===== src/rtl/rast_pipe_stall.sv =====
// rast_pipe_stall: stallable valid/payload register chain for rasterizer stage
// boundaries. Each stage moves forward when it is empty or when the stage in
// front of it is moving (COLLAPSE=1), or the whole chain moves together
// (COLLAPSE=0). DEPTH=0 is a plain wire-through.
module rast_pipe_stall #(
  parameter int WIDTH    = 24*9,
  parameter int DEPTH    = 2,
  parameter int COLLAPSE = 1,
  parameter int OCC_W    = (DEPTH < 2) ? 1 : $clog2(DEPTH+1)
) (
  input  logic             clk,
  input  logic             rst,
  input  logic [WIDTH-1:0] in_data,
  input  logic             in_valid,
  output logic             in_halt,
  output logic [WIDTH-1:0] out_data,
  output logic             out_valid,
  input  logic             out_halt,
  output logic [OCC_W-1:0] occupancy
);

  generate
    if (DEPTH == 0) begin : g_pass

      // No storage: everything passes straight through, halt included.
      assign out_data  = in_data;
      assign out_valid = in_valid;
      assign in_halt   = out_halt;
      assign occupancy = '0;

      // Clock and reset have nothing to act on in this configuration.
      logic unused_clk_rst;
      assign unused_clk_rst = clk ^ rst;

    end else begin : g_pipe

      logic [DEPTH-1:0] v_q;
      logic [DEPTH-1:0] v_d;
      logic [WIDTH-1:0] d_q [DEPTH];
      logic [WIDTH-1:0] d_d [DEPTH];
      logic [DEPTH:0]   en;
      logic [OCC_W-1:0] occ;

      // Stage enables, resolved from the output end back to the input.
      always_comb begin
        en        = '0;
        en[DEPTH] = !out_halt;
        for (int k = DEPTH-1; k >= 0; k--) begin
          if (COLLAPSE != 0) en[k] = !v_q[k] || en[k+1];
          else               en[k] = en[DEPTH];
        end
      end

      // Next stage contents; payload only follows a valid predecessor so
      // bubbles never overwrite data that is still in use downstream.
      always_comb begin
        v_d = v_q;
        for (int k = 0; k < DEPTH; k++) d_d[k] = d_q[k];
        if (en[0]) begin
          v_d[0] = in_valid;
          if (in_valid) d_d[0] = in_data;
        end
        for (int k = 1; k < DEPTH; k++) begin
          if (en[k]) begin
            v_d[k] = v_q[k-1];
            if (v_q[k-1]) d_d[k] = d_q[k-1];
          end
        end
      end

      // Occupancy is a popcount of the valid bits; it cannot exceed DEPTH.
      always_comb begin
        occ = '0;
        for (int k = 0; k < DEPTH; k++) occ = occ + OCC_W'(v_q[k]);
      end

      // Stage registers; reset discards everything in flight.
      always_ff @(posedge clk) begin
        if (rst) begin
          v_q <= '0;
          for (int k = 0; k < DEPTH; k++) d_q[k] <= '0;
        end else begin
          v_q <= v_d;
          for (int k = 0; k < DEPTH; k++) d_q[k] <= d_d[k];
        end
      end

      assign out_data  = d_q[DEPTH-1];
      assign out_valid = v_q[DEPTH-1];
      assign in_halt   = !en[0];
      assign occupancy = occ;

    end
  endgenerate

endmodule

===== config.mk =====
export PLATFORM = asap7
export DESIGN_NAME = rast_pipe_stall
export DESIGN_NICKNAME = d
export VERILOG_FILES = /design/src/rtl/rast_pipe_stall.sv
export SDC_FILE = /design/constraint.sdc
export NUM_CORES = 1
export LEC_CHECK = 0
export BUFFER_PORTS_ARGS = -buffer_cell BUFx3_ASAP7_75t_R
export CAP_MARGIN = 30
export CORE_MARGIN = 1
export CORE_UTILIZATION = 50
export CORNER = WC
export CTS_CLUSTER_SIZE = 25
export DETAILED_ROUTE_END_ITERATION = 6
export GPL_ROUTABILITY_DRIVEN = 0
export PLACE_DENSITY_LB_ADDON = 0.08
export SLEW_MARGIN = 5
export SYNTH_ARGS = -nofsm -noshare
export SYNTH_HDL_FRONTEND = slang
export SYNTH_SLANG_ARGS = --single-unit

===== constraint.sdc =====
# times in ps, capacitances in fF
create_clock -name clk -period 385 [get_ports clk]
set_clock_uncertainty 10 [all_clocks]
set_input_delay 77 -clock clk [delete_from_list [all_inputs] [get_ports clk]]
set_output_delay 77 -clock clk [all_outputs]
set_load 0.5 [all_outputs]

# Word level (Yosys, flattened, before mapping)

Memory sizes are Yosys's and may differ from the RTL's.
Index checks and enable logic that the tools add are counted.

Bits in registers: 2
RAM bits: 432
Input port bits: 220
Output and inout bits: 220
Logic and storage cells: 21
Memories kept: 1

Memory list:

| name       | words | bits a word | read ports | clocked after memory_dff | wr ports | RTL line | RTL |
|---|---|---|---|---|---|---|---|
| g_pipe.d_q | 2     | 216         | 2          | 0                        | 2        | 39       | `logic [WIDTH-1:0] d_q [DEPTH];` |

Add/subtract/negate cells: 1
Mux-type cells: 9
Bitwise logic cells: 2
Reductions and logical operators: 6

Operators with widths:

| cell               | count |
|---|---|
| $mux W216          | 6 |
| $logic_not A1 Y1   | 4 |
| $mux W1            | 3 |
| $add A1 B1 Y2      | 1 |
| $logic_or A1 B1 Y1 | 2 |
| $or A1 B1 Y1       | 2 |

# Longest topological paths before layout

Gate-level depths: netlist of the first run.

Depth in word-level cells: 5
Mapped depth: 8
Depth with buffers taken out: 4

# Worst setup path before layout of the first run

Ideal clock, no wire load.

Path kind: register to register
From: register g_pipe.v_q[0]
To: memory g_pipe.d_q[0][198] (netlist bit)
Library setup time: 27.6 ps
Arrival time: 346.4 ps
Data required time: 347.4 ps
Setup slack: 1.1 ps
Stages on the path, launching flop included: 9
Buffers on the path: 4
Clock period less this slack: 383.9 ps
Cells stage by stage: DFFHQNx1 > NOR2x2 > AO21x1 > BUFx6f > BUFx12f > BUFx6f > NAND2x1 > OA211x2 > BUFx2

RTL lines:

| item                   | RTL line | RTL |
|---|---|---|
| from (decl)            | 37       | `logic [DEPTH-1:0] v_q;` |
| from (signal assigned) | 83       | `v_q <= v_d;` |
| to (decl)              | 39       |  |

# Final worst setup path of the first run

From: register g_pipe.v_q[1]
To: output occupancy[0]

Longest elaborated chain between the ends: 1

RTL lines:

| item          | RTL line | RTL |
|---|---|---|
| $add A1 B1 Y2 | 74       | `for (int k = 0; k < DEPTH; k++) occ = occ + OCC_W'(v_q[k]);` |
| to (decl)     | 19       | `output logic [OCC_W-1:0] occupancy` |

No other way between the ends.

==> out/qor.yml, run 1 <==
routedWlPerCell_microns: 1.98
io_pins: 440
violations: "negative setup slack"
path_cells: "BUFx3, XOR2x2, BUFx3"
areaGrowthSynthToFinish_pct: 12.0
final_antenna_net_count: 0
hold_path_end: "g_pipe.d_q[0][100]$_SDFFE_PP0P_"
die_area_sq_um: 704
grt_pass1_wl_mm: 8.82
ir_worst_vdd_mv: 3.50
cp.required_ps: 298
initial_utilization: 0.506
clock_sinks: 434
path_delay_family: "flip-flops"
top_layer: "M5"
clkSlewWorstSetupHoldPaths_ps: 23
reg2reg_to: "g_pipe.d_q[0][231]$_SDFFE_PP0P_"
dr_wl_m3_mm: 2.64
powerDensity_nw_per_um2: 7150
cp_max_fo: 3
first_pass_iters: 4
syn-instance-count: 2533
grt_max_degree: 71
startpoint_type: "flip-flop"
cts_tree: "done"
route.m4.wl_microns: 506
final_nets: 2959
whs_path_depth: 3
synth-seq-area-share: 0.421
clockRootBuffer: "BUFx8"
grt_pass1_vias: 17500
tightest_slew_ps: 164
avgViaCountPerCell: 6.36
hp-start: "in_data[100]"
cp_num_buf_inv: 2
fin_crit_sh: 1.13
synth_cell_type_count: 18
cpMostUsedCell: "BUFx3"
clockBufferDepth: 3
setup_viol: 174
fmax_mhz: 2290
yosys_warnings: 1
setup_tns_ps: -1880
rows: 90
grt_usage: 0.0940
core_sq_um: 594
hpwlAfterDp_mm: 3.95
htree_levels: 1
wirelength_mm: 5.82
place_ws_ps: 1.98
antenna_cells: 0
drv_slew: 0
finalCriticalPeriod_ps: 436
syn-num-nets: 2753
final.fill_count: 3062
syn_area_sq_um: 301
slew_headroom: 0.487
finalNonFillerCells: 2935
reg2reg_slack_ps: -20
critPathArrivalTime_ps: 349
outcome: "finished with violations"
drc: 0
synth_seq_cells: 434
hp-class: "in -> reg"
power.total_mw: 2.41
num_vias: 18700
grt_overflow: 0
drv_cap: 0
finalWorstSetupSlack_ps: -51.4
numCtsBuffers: 26
die_x_microns: 26.5
io_buffer_count: 439
clk_latency_ps: 139
wl_m2_mm: 2.40
cpMaxStageDelayCell: "DFFHQNx1"
drt_iter0_drc: 537
rr_worst_depth: 8
utilization: 0.567
drive_above_1_share: 0.527
dp.cells: 2436
p_leak_nw: 4370
rsz0062_at_grt: "yes"
reg2reg_from: "g_pipe.v_q[1]$_SDFFE_PP0P_"
hold_viol: 0
avgSynthCellArea_sq_um: 0.119
fp.dieH_microns: 26.5
worst_path_largest_cell_delay_ps: 98
worstSetupEndpointType: "output port"
path_class: "reg -> out"
[layout by cell type (no fill, tap or decap), drive strengths merged]
master | Yosys | routed
DFFHQN | 434 | 434
AOI21 | 1 | 1
CKINVDC | 0 | 1
OA211 | 431 | 431
AO21 | 2 | 2
NAND3 | 1 | 1
INV | 435 | 437
AND2 | 1 | 1
BUF | 791 | 1010
OA21 | 1 | 1
NAND2 | 433 | 433
OAI21 | 1 | 1
XOR2 | 1 | 1
NOR2 | 1 | 1
[per-stage QoR]
| step | instance area [sq um] | hold slack, ps |
|---|---|---|
| 2_1_floorplan | 301 | 58.3 |
| 3_5_place_dp | 287 | 90.0 |
| 6_report | 337 | 8.06 |
| 3_3_place_gp | 287 | 88.8 |
| 5_1_grt | 337 | 0.146 |
| 4_1_cts | 330 | 0.0430 |
[synthesized netlist by cell type (all sizes together)]
master	n	area (sq um)
BUF	791	66.1
INV	435	19.0
DFFHQN	434	127
NAND2	433	37.9
OA211	431	50.3
AO21	2	0.175
AND2	1	0.0875
AOI21	1	0.117
NAND3	1	0.160
NOR2	1	0.146
OA21	1	0.102
OAI21	1	0.117
XOR2	1	0.160
[worst register-to-register path: cells and delay by family, from the launching register on]
kind | cells | stage delay, ps
AOI/OAI and AO/OA | 2 | 91
and+or+nand+nor | 1 | 21
buffers and inverters | 5 | 165
DFF | 1 | 97
[area by class of cell]
class | instances | area (sq um) | area share
Sequential cell | 434 | 127 | 0.375
Multi-Input combinational cell | 873 | 89.3 | 0.265
Timing Repair Buffer | 969 | 86.3 | 0.256
Inverter | 435 | 19.1 | 0.0566
Clock buffer | 41 | 9.99 | 0.0296
Tap cell | 180 | 5.25 | 0.0156
Clock inverter | 3 | 0.554 | 0.00164
[routing by layer]
layer | vias to the layer above | global-route usage
M1 | 7667 | -
M2 | 9730 | 0.228
M3 | 988 | 0.179
M4 | 271 | 0.0280
M5 | 0 | 0.0263
M6 | 0 | 0
M7 | - | 0
[cell families (layout without fill, tap and decap cells)]
family                    Yosys count  in the layout  share of synthesized area
AOI/OAI and AO/OA                 436            436                      0.169
xor gates and xnor gates            1              1                   0.000533
buffers and inverters            1226           1448                      0.283
DFF                               434            434                      0.421
and+or+nand+nor                   436            436                      0.127
[report_power, final]
part / internal [mW] / total [mW] / leakage (nW) / switching, mW
logic: 0.266 / 0.432 / 2950 / 0.163
registers: 1.14 / 1.19 / 1210 / 0.0517
clock network: 0.423 / 0.784 / 216 / 0.361
[sequential cells by signal, summed over array words and instances (netlist names)]
register    cells
g_pipe.d_q    432
g_pipe.v_q      2
[worst max-delay path by stage]
stage	start	slack, ps	depth (start not counted)	end
2_1_floorplan	g_pipe.v_q[0]$_SDFFE_PP0P_	1	8	g_pipe.d_q[0][198]$_SDFFE_PP0P_
3_3_place_gp	g_pipe.v_q[1]$_SDFFE_PP0P_	6	6	g_pipe.d_q[0][120]$_SDFFE_PP0P_
3_5_place_dp	g_pipe.v_q[1]$_SDFFE_PP0P_	2	6	g_pipe.d_q[0][118]$_SDFFE_PP0P_
4_1_cts	g_pipe.v_q[0]$_SDFFE_PP0P_	-60	3	occupancy[0]
5_1_grt	g_pipe.v_q[1]$_SDFFE_PP0P_	-69	4	in_halt
6_report	g_pipe.v_q[1]$_SDFFE_PP0P_	-51	3	occupancy[0]
[timing repair]
| item | CTS | global route |
|---|---|---|
| setup buffers | 3 | 3 |
| pin swaps | 1 | 2 |
| hold buffers | 403 | 30 |
| gates resized for setup | 49 | 53 |
| gates cloned | 0 | 16 |
| hold endpoints to repair | 218 | 30 |
| setup endpoints to repair | 39 | 406 |
Power figures use the tool's default switching activity.
==> run 2, diff against run 1 <==
--- a/config.mk
+++ b/config.mk
@@ -5,7 +5,7 @@
 export SDC_FILE = /design/constraint.sdc
 export NUM_CORES = 1
 export LEC_CHECK = 0
-export BUFFER_PORTS_ARGS = -buffer_cell BUFx3_ASAP7_75t_R
+export BUFFER_PORTS_ARGS = -buffer_cell BUFx4_ASAP7_75t_R
 export CAP_MARGIN = 30
 export CORE_MARGIN = 1
 export CORE_UTILIZATION = 50
@@ -13,7 +13,9 @@
 export CTS_CLUSTER_SIZE = 25
 export DETAILED_ROUTE_END_ITERATION = 6
 export GPL_ROUTABILITY_DRIVEN = 0
+export MAX_ROUTING_LAYER = M5
 export PLACE_DENSITY_LB_ADDON = 0.08
+export SETUP_SLACK_MARGIN = 50.0
 export SLEW_MARGIN = 5
 export SYNTH_ARGS = -nofsm -noshare
 export SYNTH_HDL_FRONTEND = slang
==> run 2 against run 1 <==
Against the previous run: the run still ends with negative setup slack unresolved; clock power increased by 2.8%; combinational power rose by 46%; sequential cell count stayed put; largest power group unchanged; hold slack improved by 1.4 ps; critical path depth increased by 7; global-route usage grew 3.7 points; maximum frequency is 2.5% lower; cell area increased by 19%; total power is 9.4% higher; sequential share of layout area decreased by 6.0 points; final cell count is 5.0% higher.
==> out/qor.yml, run 2 (synthesis results as in run 1) <==
globalRoutem3Util: 0.196
clk_latency_ps: 138
wl_m2_mm: 2.69
slew_headroom: 0.484
reg2reg_to: "g_pipe.d_q[0][350]$_SDFFE_PP0P_"
gr-usage-m4: 0.0265
io_pins: 440
setup_viol: 414
startpoint_type: "flip-flop"
power.total_mw: 2.64
cp_max_fo: 6
largest_reg_flops: 432
startpoint: "g_pipe.v_q[1]$_SDFFE_PP0P_"
numCtsBuffers: 25
die_area_sq_um: 704
worstSetupEndpointType: "flip-flop"
rr_worst_depth: 10
reg2reg_slack_ps: -63
final_nets: 3104
die_x_microns: 26.5
first_pass_iters: 4
drv_slew: 0
place_ws_ps: -3.24
grt_pass1_wl_mm: 9.22
initial_utilization: 0.506
grt_usage: 0.130
grtUsagem2: 0.241
drv_cap: 0
grt_pass1_vias: 17700
clockBufferDepth: 3
ir_worst_vdd_mv: 3.58
regMostFlops: "g_pipe.d_q"
critPathArrivalTime_ps: 546
setup_tns_ps: -11884
rsz0062_at_grt: "yes"
reg2reg_from: "g_pipe.v_q[1]$_SDFFE_PP0P_"
busiest_layer: "M2"
worstSetupEndpoint: "g_pipe.d_q[0][350]$_SDFFE_PP0P_"
path_class: "reg -> reg"
largestRegisters: "g_pipe.d_q: 432 flops, g_pipe.v_q: 2 flops"
clockRootBuffer: "BUFx8"
fp.dieH_microns: 26.5
route.m4.wl_microns: 572
core_sq_um: 594
clock_sinks: 434
hpwlAfterDp_mm: 3.95
layout_common_cells: "BUFx2, DFFHQNx1, OA211x2"
p_leak_nw: 5750
finalWorstSetupSlack_ps: -62.7
drive_above_1_share: 0.676
cts_tree: "done"
wirelength_mm: 6.65
tightest_slew_ps: 165
fin_crit_sh: 1.16
num_vias: 19600
rows: 90
finalCriticalPeriod_ps: 448
fmax_mhz: 2230
final_common_cell: "BUFx2"
drt_iter0_drc: 421
areaGrowthSynthToFinish_pct: 33.4
routedWlPerCell_microns: 2.16
powerDensity_nw_per_um2: 6570
clkSlewWorstSetupHoldPaths_ps: 24
final_cell_area_sq_um: 401
antenna_cells: 0
hold_viol: 0
dp.cells: 2432
dpl_cell_area_sq_um: 301
avgViaCountPerCell: 6.37
outcome: "finished with violations"
htree_levels: 1
violations: "negative setup slack"
drc: 0
io_buffer_count: 439
hp-class: "in -> reg"
finalNonFillerCells: 3082
cp.required_ps: 483
dr_wl_m3_mm: 3.12
grt_max_degree: 69
final_antenna_net_count: 0
grt_overflow: 0
-- run 2: metal layers --
layer / up-vias / part of all wire
M1: 7958 / -
M2: 10400 / 0.40
M3: 982 / 0.47
M4: 270 / 0.086
M5: 0 / 0.040
M6: 0 / 0
M7: - / 0
-- run 2: cell type report --
cell class              instances  area [sq um]
clock buffers                  43          10.4
clock inverters                 2         0.496
multi-input cells             873           109
fillers                      2868           193
inverters                     435          19.6
flip-flops and latches        434           127
well taps                     180          5.25
repair buffers               1115           130
-- run 2: repair_timing --
item	CTS	global route
hold buffers	220	1
setup buffers	131	153
setup endpoints to repair	639	652
gates cloned	42	58
pin swaps	52	109
gates resized for setup	433	545
endpoints found under the hold margin	218	1
-- run 2: per-stage QoR --
| stage | util | hold slack, ps |
|---|---|---|
| CTS | 0.603 | 1.53 |
| floorplan | - | 58.3 |
| global route | 0.675 | -1.44 |
| global placement | 0.506 | 83.7 |
| finish | 0.675 | 9.41 |
| detailed placement | 0.506 | 87.7 |
-- run 2: worst min-delay path by stage --
stage                                           from                         endpoint  slack [ps]  cells past startpoint
after CTS                               in_data[205]  g_pipe.d_q[0][205]$_SDFFE_PP0P_           2                      4
final                                       in_valid       g_pipe.v_q[0]$_SDFFE_PP0P_           9                      3
after global placement    g_pipe.v_q[0]$_SDFFE_PP0P_       g_pipe.v_q[1]$_SDFFE_PP0P_          84                      1
after detailed placement  g_pipe.v_q[0]$_SDFFE_PP0P_       g_pipe.v_q[1]$_SDFFE_PP0P_          88                      1
after global routing                        in_valid       g_pipe.v_q[0]$_SDFFE_PP0P_          -1                      3
after floorplan                                  rst       g_pipe.v_q[1]$_SDFFE_PP0P_          58                      1
-- run 2: worst max-delay path, stage by stage, from the launching register on --
cell and delay, ps:
DFFHQNx1 103, INVx2 22, BUFx3 30, AO21x2 43
BUFx6f 36, BUFx6f 29, BUFx12f 30, BUFx6f 29
BUFx12f 29, NAND2x2 14, OA211x2 38
-- run 2: report_power, final --
group / switching (mW) / internal, mW / total [mW] / leakage (nW)
sequential: 0.0564 / 1.14 / 1.20 / 1210
combinational: 0.231 / 0.397 / 0.632 / 4310
clock: 0.366 / 0.439 / 0.806 / 224
total: 0.653 / 1.98 / 2.64 / 5750
==> run 3, diff against run 2 <==
==> config.mk (replaced) <==
export PLATFORM = asap7
export DESIGN_NAME = rast_pipe_stall
export DESIGN_NICKNAME = d
export VERILOG_FILES = /design/src/rtl/rast_pipe_stall.sv
export SDC_FILE = /design/constraint.sdc
export NUM_CORES = 1
export LEC_CHECK = 0
export CAP_MARGIN = 30
export CORE_MARGIN = 1
export CORE_UTILIZATION = 50
export CORNER = WC
export CTS_CLUSTER_SIZE = 25
export DETAILED_ROUTE_END_ITERATION = 6
export DONT_BUFFER_PORTS = 1
export GPL_ROUTABILITY_DRIVEN = 0
export MAX_ROUTING_LAYER = M5
export PLACE_DENSITY_LB_ADDON = 0.08
export SETUP_SLACK_MARGIN = 50.0
export SYNTH_ARGS = -nofsm -noshare
export SYNTH_HDL_FRONTEND = slang
export SYNTH_SLANG_ARGS = --single-unit
==> run 3 against run 2 <==
Against the previous run: the flow still finishes with violations (negative setup slack); combinational power decreased by 34%; maximum frequency increased by 4.9%; critical path depth decreased by 2; hold slack got worse by 2.3 ps; final cell count decreased by 10%; first-iteration DRC count increased by 17%; via count decreased by 8.0%; total power decreased by 7.5%; sequential share of layout area increased by 6.4 points; utilization decreased by 11 points; sequential cell count unchanged; critical endpoint is now g_pipe.d_q[0][146]$_SDFFE_PP0P_; highest routed layer unchanged.
==> out/qor.yml, run 3 (synthesis results as in run 1) <==
hp-start: "in_data[114]"
core_sq_um: 594
dpl_cell_area_sq_um: 259
final_antenna_net_count: 0
grt_pass1_wl_mm: 8.74
regMostFlops: "g_pipe.d_q"
reg2reg_slack_ps: -42
cp_max_fo: 7
final_common_cell: "BUFx2"
path_class: "reg -> reg"
routedWlPerCell_microns: 2.14
critPathArrivalTime_ps: 528
cp.required_ps: 486
finalWorstSetupSlack_ps: -41.8
whs_ps: 7.08
hpwlAfterDp_mm: 3.79
grt_pass1_vias: 16300
dp.cells: 2011
largestRegisters: "g_pipe.d_q: 432 flops, g_pipe.v_q: 2 flops"
powerDensity_nw_per_um2: 7310
die_x_microns: 26.5
rr_worst_depth: 8
dr_wl_m3_mm: 2.72
grt_overflow: 0
finalCriticalPeriod_ps: 427
p_leak_nw: 4030
outcome: "finished with violations"
first_pass_iters: 6
avgViaCountPerCell: 6.53
grt_max_degree: 71
drive_above_1_share: 0.567
tightest_slew_ps: 112
numCtsBuffers: 26
reg2reg_from: "g_pipe.v_q[0]$_SDFFE_PP0P_"
clk_latency_ps: 142
ir_worst_vdd_mv: 2.82
io_buffer_count: 0
grt_usage: 0.124
setup_viol: 433
drv_cap: 0
fp.dieH_microns: 26.5
drv_slew: 0
io_pins: 440
violations: "negative setup slack"
cts_tree: "done"
route.m4.wl_microns: 589
areaGrowthSynthToFinish_pct: 10.8
largest_reg_flops: 432
wl_m2_mm: 2.32
wirelength_mm: 5.92
drt_iter0_drc: 492
startpoint_type: "flip-flop"
initial_utilization: 0.506
whs_path_depth: 3
hp-class: "in -> reg"
hold_viol: 0
fin_crit_sh: 1.11
die_area_sq_um: 704
clkSlewWorstSetupHoldPaths_ps: 25
clock_sinks: 434
hold_path_end: "g_pipe.d_q[0][114]$_SDFFE_PP0P_"
place_ws_ps: -1.39
clockRootBuffer: "BUFx8"
layout_common_cells: "BUFx2, DFFHQNx1, INVx1"
reg2reg_to: "g_pipe.d_q[0][146]$_SDFFE_PP0P_"
finalNonFillerCells: 2767
rsz0062_at_grt: "yes"
antenna_cells: 0
htree_levels: 1
drc: 0
fmax_mhz: 2340
final_cell_area_sq_um: 333
slew_headroom: 0.649
power.total_mw: 2.44
rows: 90
worstSetupEndpointType: "flip-flop"
num_vias: 18100
final_nets: 2788
clockBufferDepth: 3
[run 3: cell type report]
cell class | instances | area [sq um]
Tap cell | 180 | 5.25
Clock buffer | 37 | 10.1
Clock inverter | 10 | 0.816
Inverter | 435 | 19.1
Timing Repair Buffer | 797 | 71.4
Fill cell | 2902 | 261
Sequential cell | 434 | 127
Multi-Input combinational cell | 874 | 100
[run 3: repair_timing]
item	in CTS	in global routing
setup endpoints to repair	649	653
setup buffers	9	2
pin swaps	35	32
hold buffers	422	233
gates resized for setup	155	52
endpoints found under the hold margin	218	119
gates cloned	32	11
[run 3: stage by stage]
step                utilization  setup TNS (ps)
floorplan                     -               0
global placement          0.435               0
detailed placement        0.435           -1.99
CTS                       0.525           -7694
global route              0.561          -15347
finish                    0.561          -10798
[run 3: report_power, final]
part / switching (mW) / internal [mW] / total [mW]
Clock: 0.375 / 0.440 / 0.816
Sequential: 0.0628 / 1.14 / 1.21
Combinational: 0.168 / 0.245 / 0.416
[run 3: routing by layer]
metal	up-vias	GRT usage	share of wire
M1	7330	-	-
M2	9523	0.218	0.39
M3	931	0.183	0.46
M4	282	0.0372	0.10
M5	0	0.0282	0.048
M6	0	-	0
M7	-	-	0
[run 3: worst max path at each step]
stage                               startpoint                         endpoint  slack, ps  depth (start not counted)
CTS                 g_pipe.v_q[0]$_SDFFE_PP0P_                     occupancy[0]        -43                          2
finish              g_pipe.v_q[0]$_SDFFE_PP0P_  g_pipe.d_q[0][146]$_SDFFE_PP0P_        -42                          8
global placement    g_pipe.v_q[1]$_SDFFE_PP0P_  g_pipe.d_q[0][210]$_SDFFE_PP0P_          4                          6
floorplan           g_pipe.v_q[0]$_SDFFE_PP0P_  g_pipe.d_q[0][100]$_SDFFE_PP0P_          1                          8
global route        g_pipe.v_q[1]$_SDFFE_PP0P_  g_pipe.d_q[0][344]$_SDFFE_PP0P_        -50                          7
detailed placement  g_pipe.v_q[1]$_SDFFE_PP0P_   g_pipe.d_q[0][69]$_SDFFE_PP0P_         -1                          6
[run 3: worst max-delay path, stage by stage, from the launching register on]
cell and delay, ps:
DFFHQNx1 98, NOR2x2 33, BUFx6f 32, AO21x2 64
BUFx6f 43, BUFx12f 28, BUFx12f 29, NAND2x2 15
OA211x2 41
